`src/rtl/mulq_seq_ctrl.sv`:
```
// Sequencer feeding a pipelined mod-Q multiplier: captures an a-burst plus b, issues NUM_OPS jobs
// over a go/rdy handshake (operands hold while stalled), sums results mod Q, pulses dvld with dout.
module mulq_seq_ctrl #(
   parameter int NUM_OPS = 6,
   parameter int Q       = 8380417,
   parameter int W       = 24
) (
   input  logic         clk,
   input  logic         rst,
   input  logic         soft_rstn,
   input  logic         start,
   input  logic [W-1:0] a_in,
   input  logic [W-1:0] b_in,
   input  logic         mul_rdy,
   output logic [W-1:0] mul_a,
   output logic [W-1:0] mul_b,
   output logic         mul_go,
   input  logic         mul_vld,
   input  logic [W-1:0] mul_res,
   output logic [127:0] dout,
   output logic         dvld,
   output logic         busy,
   output logic         err
);

   localparam logic [2:0]  S_IDLE    = 3'd0;
   localparam logic [2:0]  S_CAPTURE = 3'd1;
   localparam logic [2:0]  S_ISSUE   = 3'd2;
   localparam logic [2:0]  S_DRAIN   = 3'd3;
   localparam logic [2:0]  S_DONE    = 3'd4;
   localparam logic [2:0]  LAST_IDX  = 3'(NUM_OPS - 1);
   localparam logic [2:0]  N_OPS     = 3'(NUM_OPS);
   localparam logic [24:0] Q25       = 25'(Q);

   logic [2:0]   state;
   logic [2:0]   cap_cnt;
   logic [2:0]   iss_cnt;
   logic [2:0]   res_cnt;
   logic [2:0]   iss_nxt;
   logic [W-1:0] abuf [0:NUM_OPS-1];
   logic [W-1:0] b_lat;
   logic [W-1:0] r [0:3];
   logic [23:0]  acc;
   logic [23:0]  acc_nxt;
   logic [24:0]  sum;
   logic         xfer;
   logic         res_ok;
   logic         blk_rst;

   assign blk_rst = rst | ~soft_rstn;
   assign xfer    = mul_go & mul_rdy;
   assign iss_nxt = iss_cnt + 3'd1;
   assign busy    = (state != S_IDLE);
   // A result is only legal while a job is actually outstanding.
   assign res_ok  = mul_vld && (state == S_ISSUE || state == S_DRAIN) && (res_cnt < iss_cnt);

   always_comb begin
      sum     = {1'b0, acc} + 25'(mul_res);
      acc_nxt = (sum >= Q25) ? 24'(sum - Q25) : sum[23:0];
   end

   always_ff @(posedge clk) begin
      if (blk_rst) begin
         state   <= S_IDLE;
         cap_cnt <= '0;
         iss_cnt <= '0;
         res_cnt <= '0;
         acc     <= '0;
         b_lat   <= '0;
         mul_a   <= '0;
         mul_b   <= '0;
         mul_go  <= 1'b0;
         dout    <= '0;
         dvld    <= 1'b0;
         err     <= 1'b0;
         for (int i = 0; i < NUM_OPS; i++) abuf[i] <= '0;
         for (int i = 0; i < 4; i++) r[i] <= '0;
      end else begin
         dvld <= 1'b0;
         if (start && state != S_IDLE) err <= 1'b1;
         if (mul_vld && !res_ok) err <= 1'b1;

         if (res_ok) begin
            if (res_cnt < 3'd4) r[res_cnt[1:0]] <= mul_res;
            res_cnt <= res_cnt + 3'd1;
            acc     <= acc_nxt;
         end

         case (state)
            S_IDLE: begin
               if (start) begin
                  state   <= S_CAPTURE;
                  cap_cnt <= '0;
                  iss_cnt <= '0;
                  res_cnt <= '0;
                  acc     <= '0;
               end
            end
            S_CAPTURE: begin
               abuf[cap_cnt] <= a_in;
               if (cap_cnt == 3'd0) b_lat <= b_in;
               cap_cnt <= cap_cnt + 3'd1;
               if (cap_cnt == LAST_IDX) begin
                  state  <= S_ISSUE;
                  mul_go <= 1'b1;
                  mul_a  <= abuf[0];
                  mul_b  <= b_lat;
               end
            end
            S_ISSUE: begin
               if (xfer) begin
                  iss_cnt <= iss_nxt;
                  if (iss_cnt == LAST_IDX) begin
                     mul_go <= 1'b0;
                     state  <= S_DRAIN;
                  end else begin
                     mul_a <= abuf[iss_nxt];
                  end
               end
            end
            S_DRAIN: begin
               if (res_cnt == N_OPS) begin
                  state <= S_DONE;
                  dvld  <= 1'b1;
                  dout  <= {8'h00, acc, 24'(r[3]), 24'(r[2]), 24'(r[1]), 24'(r[0])};
               end
            end
            S_DONE:  state <= S_IDLE;
            default: state <= S_IDLE;
         endcase
      end
   end

endmodule

```
`config.mk`:
```
export PLATFORM = asap7
export DESIGN_NAME = mulq_seq_ctrl
export DESIGN_NICKNAME = d
export VERILOG_FILES = /design/src/rtl/mulq_seq_ctrl.sv
export SDC_FILE = /design/constraint.sdc
export NUM_CORES = 1
export LEC_CHECK = 0
export BUFFER_PORTS_ARGS = -buffer_cell BUFx4_ASAP7_75t_R
export CAP_MARGIN = 20
export CORE_MARGIN = 1
export CORE_UTILIZATION = 55
export CORNER = BC
export DETAILED_ROUTE_END_ITERATION = 12
export PLACE_DENSITY = 0.75
export SLEW_MARGIN = 20
export SYNTH_ARGS = -nofsm -noshare
export SYNTH_HDL_FRONTEND = slang
export SYNTH_SLANG_ARGS = --single-unit
```
`constraint.sdc`:
```
# times in ps, capacitances in fF
create_clock -name clk -period 431 [get_ports clk]
set_clock_uncertainty 5 [all_clocks]
set_input_delay 43.1 -clock clk [delete_from_list [all_inputs] [get_ports clk]]
set_output_delay 43.1 -clock clk [all_outputs]
set_load 2 [all_outputs]
```
==> impl_results.md, run 1 <==
* DRT iter0 DRCs at 890
* End of the worst hold path: b_lat[12]
* CP Launch Type: flop
* Worst Hold Class: in2reg
* First-pass DRT Iterations at 5
* CP max FO at 9
* Vias per inst at 8.07
* Max Clk Rate at 2360 MHz
* CP Depth at 15
* Crit-path leading delay family: simple AND/OR/NAND/NOR gates
* Yosys cell types at 43
* M3 WL at 3990 µm
* Placed instance count at 3082
* DRT antenna net count at 0
* Clock transition at the registers of the reported paths at 16 ps
* Placer Congestion at 0.604
* Hpwl dp at 5430 µm
* Commonest cells post-synth: 519 x DFFHQNx1, 470 x INVx1, 316 x AO21x1
* Chip height at 27.2 µm
* CP required at 490 ps
* Post-Syn Area at 348 µm²
* Outcome: completed
* Layout Cells excl Fill at 3297
* Vias in the first global route at 23699
* Slew @ Worst Pin at 202 ps
* Sink Count at 519
* Clock buffer depth at 3
* Ports at 258
* Worst skew pair latency at 78 ps
* Clock root buffer: BUFx8
* Fin crit share at 98.3%
* Worst Hold Launch: b_in[12]
* DRC viols at 0
* P_leak at 277 nW
* Final-stage net count at 3126
* Crit-path max cell delay at 44 ps
* Reg2Reg Setup Slack at 7 ps
* CTS buffer count at 27
* Warnings from Yosys at 1
* Final Setup Violations at 0
* CP Class: reg2reg
* Top post-synthesis cells by area: DFFHQNx1 43%, AO21x1 7.9%, OA211x2 7.8%
* Core ar. at 624 µm²
* CP cell instances: INVx1 -> NAND2x1 -> FAx1 -> MAJx2 -> OA211x2 -> OA211x2 -> OR3x1 -> XOR2x2 -> AND5x1 -> AND4x1 -> AO31x2 -> BUFx6f -> AND4x1 -> XNOR2x2 -> AOI21x1
* Crit path max-delay cell type: DFFHQNx1
* Vias at 26596
* Sum Neg Setup Slack at 0 ps
* Slew Limit Headroom at 36.9%
* Asr flop ratio synth at 0%
* Number of H-tree levels at 1
* Reg2reg end: acc[18]
* First-pass GRT wire length at 13000 µm
* Synth-to-layout area growth at 12.8%
* Fin. Hold Viols at 0
* GRT Resource Usage Total at 13.6%
* Arrival time at the worst endpoint at 483 ps
* Filler instances at 3114
* M4 Wirelength at 1370 µm
* R2R depth at 15
* Diode count at 0
* Mapped Avg Cell Area at 0.125 µm²
* Routed wire length at 8640 µm
* Most used flip-flop cell after synthesis: DFFHQNx1
* Placement row count at 92
* RSZ-0062 raised after global routing: false
* Die Area at 737 µm²
* Max-slew violations at 0
* Routed WL per cell at 2.62 µm
* VDD IR-drop max at 4.41 mV
* TritonCTS clock tree: done
* Chip width at 27.2 µm
* Cells after synthesis at 2781
* WP buf/inv at 2
* Grt total ovfl at 0
* Hold-critical path depth at 4
* Yosys top cell area share at 43.5%
* Share of cells above drive strength 1 at 31.5%
* M2 WL at 3050 µm
* Cell taking the most area after synthesis: DFFHQNx1
* Seq/Total Area, Yosys at 43.5%
* Max Cap Violations at 0
* Starting Density at 55.8%
* Most frequent cell after synthesis: DFFHQNx1
* Post-synthesis register bit count at 519
* Crit Reg-Reg Startpoint: acc[0]
* Largest net degree at the start of global routing at 177
* Pwr Density at 8820 nW/µm²
* Period minus WS final at 424 ps
* Port Buffer Count at 249
* CP endpoint kind: flop
-- area by class of cell --
class	count	area, µm²	area share [%]
clock buffers	43	11.3	2.88
repair buffers	455	41.9	10.7
tie cells	8	0.350	0.0891
flip-flops and latches	519	151	38.6
inverters	472	20.7	5.27
multi-input cells	1564	160	40.6
clock inverters	5	0.773	0.197
well taps	231	6.74	1.72
-- stage by stage --
step                      cell area (µm²)  total power, mW  setup slack (ps)  util, %  hold WS, ps
after floorplan                       348             2.03              37.4        -         37.4
after global placement                368             2.08              5.09     59.0         37.8
after detailed placement              368             2.08              2.91     59.0         38.4
after CTS                             392             3.46              6.76     62.8       0.0229
after global routing                  393             3.51             0.363     62.9        0.139
final                                 393             3.46              7.23     62.9         1.86
-- power breakdown --
part	switching [mW]	internal [mW]	total [mW]	leakage [nW]
Combinational	0.129	0.103	0.231	181
Sequential	0.00395	1.82	1.82	83.7
Clock	0.657	0.749	1.41	11.6
-- cell families (layout without fill, tap and decap cells) --
| group | after synthesis | in the layout | synth area share (%) |
|---|---|---|---|
| compound gates | 807 | 807 | 25.0 |
| xor+xnor | 61 | 61 | 2.83 |
| fa+ha+maj | 9 | 9 | 0.360 |
| buf+inv | 697 | 975 | 10.7 |
| flops | 519 | 519 | 43.5 |
| other cells | 1 | 8 | 0.0126 |
| simple gates | 687 | 687 | 17.6 |
-- layout by cell type (no fill, tap or decap), types with 15 or more instances in the layout --
| master | count |
|---|---|
| AND2x2 | 84 |
| AND3x1 | 111 |
| AO21x1 | 316 |
| AO221x1 | 23 |
| AO22x1 | 16 |
| AO32x1 | 100 |
| AOI21x1 | 21 |
| BUFx16f | 25 |
| BUFx2 | 167 |
| BUFx3 | 31 |
| BUFx4 | 249 |
| DFFHQNx1 | 518 |
| INVx1 | 470 |
| NAND2x1 | 135 |
| NOR2x1 | 76 |
| OA211x2 | 232 |
| OA21x2 | 48 |
| OAI22x1 | 25 |
| OR2x2 | 17 |
| OR3x1 | 222 |
| XNOR2x2 | 42 |
| XOR2x2 | 15 |
-- worst reg2reg max path: cells and delay by family, from the launching register on --
family | cells | stage delay (ps)
simple gates | 5 | 143
buf+inv | 2 | 31
compound gates | 4 | 80
fa+ha+maj | 2 | 50
flops | 1 | 44
xor+xnor | 2 | 59
-- registers in the layout (all words and copies together) (netlist names) --
register,count
dvld,1
cap_cnt,3
state,3
mul_a,24
err,1
mul_go,1
r,96
acc,24
abuf,192
b_lat,24
mul_b,24
iss_cnt,3
dout,120
res_cnt,3
-- worst max-delay path by stage --
| stage | from | end | slack [ps] |
|---|---|---|---|
| finish | acc[0] | acc[18] | 7 |
| global route | acc[0] | acc[18] | 0.4 |
| CTS | acc[0] | acc[18] | 7 |
| detailed placement | mul_res[0] | acc[11] | 3 |
| global placement | mul_res[0] | acc[19] | 5 |
| floorplan | acc[0] | acc[19] | 37 |
-- repair_timing --
action / 4_1_cts / 5_1_grt
endpoints found under the hold margin: 311 / 2
hold buffers: 162 / 2
setup endpoints to repair: 0 / 8
setup buffers: 0 / 2
resized for setup: 0 / 0
-- per-layer routing --
metal	share of wire (%)	GRT usage, %	vias up
M1	-	-	9940
M2	35	33.6	14243
M3	46	26.5	2148
M4	16	4.53	255
M5	2.5	2.09	8
M6	0.081	0	2
M7	0.058	0.0684	-
Power figures use the tool's default switching activity.
==> run 2, diff against run 1 <==
Settings changed: REMOVE_ABC_BUFFERS set to 1.
==> run 2 against run 1 <==
Effect of this change: non-clock buffer count increased by 3; final area about the same; total power fell by 1.5%; final cell count rose by 0.15%; sequential power about the same; combinational power decreased by 3%; hold slack got worse by 1.4 ps; wire length is 5.6% lower; fmax up 0.41%; first-iteration DRC count down 14%; critical path type unchanged; largest power group unchanged; highest routed layer is now M5.
==> impl_results.md, run 2 (same netlist as run 1, synthesis figures left out) <==
* Switching part of the total at 23.2%
* VDD IR-drop max at 4.03 mV
* GRT Resource Usage Total at 12.8%
* Final-stage net count at 3130
* Worst Hold Class: in2reg
* Chip width at 27.2 µm
* Overall power at 3.41 mW
* # Post-CTS Setup Buffers at 0
* Placement row count at 92
* Sw power at 0.790 mW
* Internal power at 2.62 mW
* Vias per inst at 8.02
* P_leak at 276 nW
* Clock root buffer: BUFx8
* Vias at 26477
* Placer Congestion at 0.588
* Clock buffer depth at 3
* Logic pwr share at 6.6%
* Multi-input gate area at 160 µm²
* Final Setup Violations at 0
* Top flop regs: abuf: 192 flops, dout: 120 flops, r: 96 flops
* Clk pwr share at 39.9%
* Final setup margin at 8.97 ps
* Worst slack at placement at -3.77 ps
* CP required at 485 ps
* RSZ-0062 raised after global routing: false
* Max FFs per register at 192
* Largest net degree at the start of global routing at 153
* Share of cells above drive strength 1 at 31.7%
* Clock transition at the registers of the reported paths at 16 ps
* Routed wire length at 8150 µm
* Port Buffer Count at 249
* Slew Limit Headroom at 22.9%
* Most frequent cells in the layout: 518 x DFFHQNx1, 470 x INVx1, 316 x AO21x1
* CP Class: reg2reg
* CP endpoint kind: flop
* Outcome: completed
* Sequential cell area at 151 µm²
* Synth-to-layout area growth at 12.8%
* Max Cap Violations at 0
* Routed WL per cell at 2.47 µm
* CTS buffer count at 27
* Diode count at 0
* Chip height at 27.2 µm
* Starting Density at 55.8%
* DRT iter0 DRCs at 769
* CP max FO at 10
* Max Clk Rate at 2370 MHz
* Hpwl dp at 4900 µm
* Die Area at 737 µm²
* CP Launch Type: flop
* DRT antenna net count at 0
* DRC viols at 0
* Filler instances at 3124
* Core ar. at 624 µm²
* WHS at 0.423 ps
* Max-slew violations at 0
* Number of H-tree levels at 1
* Biggest register: abuf
* First-pass DRT Iterations at 6
* Vias in the first global route at 23787
* Fin crit share at 97.9%
* Most common cell after layout, fill and taps aside: DFFHQNx1
* Flop pwr share at 53.5%
* Arrival time at the worst endpoint at 476 ps
* Fin. Hold Viols at 0
* Pwr Density at 8690 nW/µm²
* Ports at 258
* Slew @ Worst Pin at 247 ps
* First-pass GRT wire length at 12400 µm
* TritonCTS clock tree: done
* Grt total ovfl at 0
* Period minus WS final at 422 ps
* Sink Count at 519
* Worst skew pair latency at 77 ps
[run 2: cell types whose count changed in the layout (fill, tap and decap cells not counted), sizes merged]
cell     change
AO31         +1
CKINVDC      +1
INV          +4
BUF          -1
[run 2: final cells by class]
cell class | count | share of cell area [%]
clock buffer | 39 | 2.65
clock inverter | 10 | 0.364
inverter | 472 | 5.27
multi-input combinational | 1565 | 40.7
sequential | 519 | 38.6
tap | 231 | 1.72
tie | 8 | 0.0891
timing repair buffer | 458 | 10.7
[run 2: critical path, stage by stage (launching register included)]
cell,delay (ps)
DFFHQNx1,44
INVx1,14
NAND2x1,15
FAx1,22
MAJx2,29
OA211x2,27
OA211x2,24
OR3x1,28
XOR2x2,31
AND5x1,36
AND4x2,38
AO31x2,30
AND4x1,26
XNOR2x2,26
AOI21x1,8
[run 2: final timing paths]
kind                                   from           to  slack (ps)  cells after the start
worst min-delay path             mul_res[2]      r[0][2]         0.4                      3
worst min register to register  abuf[0][21]  abuf[0][21]          39                      2
worst max register to register       acc[0]      acc[18]           9                     14
worst max-delay path                 acc[0]      acc[18]           9                     14
[run 2: repair_timing]
| item | CTS | global route |
|---|---|---|
| hold endpoints to repair | 307 | 10 |
| gates resized for setup | 0 | 1 |
| setup endpoints to repair | 0 | 14 |
| hold buffers | 159 | 10 |
[run 2: per-layer routing]
layer / GRT usage [%] / up-vias / wire length, µm
M1: - / 9953 / -
M2: 31.4 / 14351 / 3040
M3: 25.8 / 1957 / 3870
M4: 2.71 / 216 / 1040
M5: 2.15 / 0 / 201
M6: 0 / 0 / 0
M7: 0 / - / 0
[run 2: metrics by stage]
stage                     instances  instance area [µm²]  utilization (%)  TNS (ps)
final                          3302                  393             62.9         0
after global placement         3083                  368             59.0     -3.38
after CTS                      3291                  392             62.8         0
after global routing           3302                  393             62.9         0
after floorplan                2563                  332                -    -74112
after detailed placement       3083                  368             59.0     -5.56
[run 2: power by group through the flow]
stage | registers, mW | clock network, mW | logic (mW)
floorplan | 1.89 | 0 | 0.116
global placement | 1.89 | 0 | 0.186
detailed placement | 1.89 | 0 | 0.187
CTS | 1.83 | 1.37 | 0.220
global route | 1.82 | 1.42 | 0.233
finish | 1.82 | 1.36 | 0.225
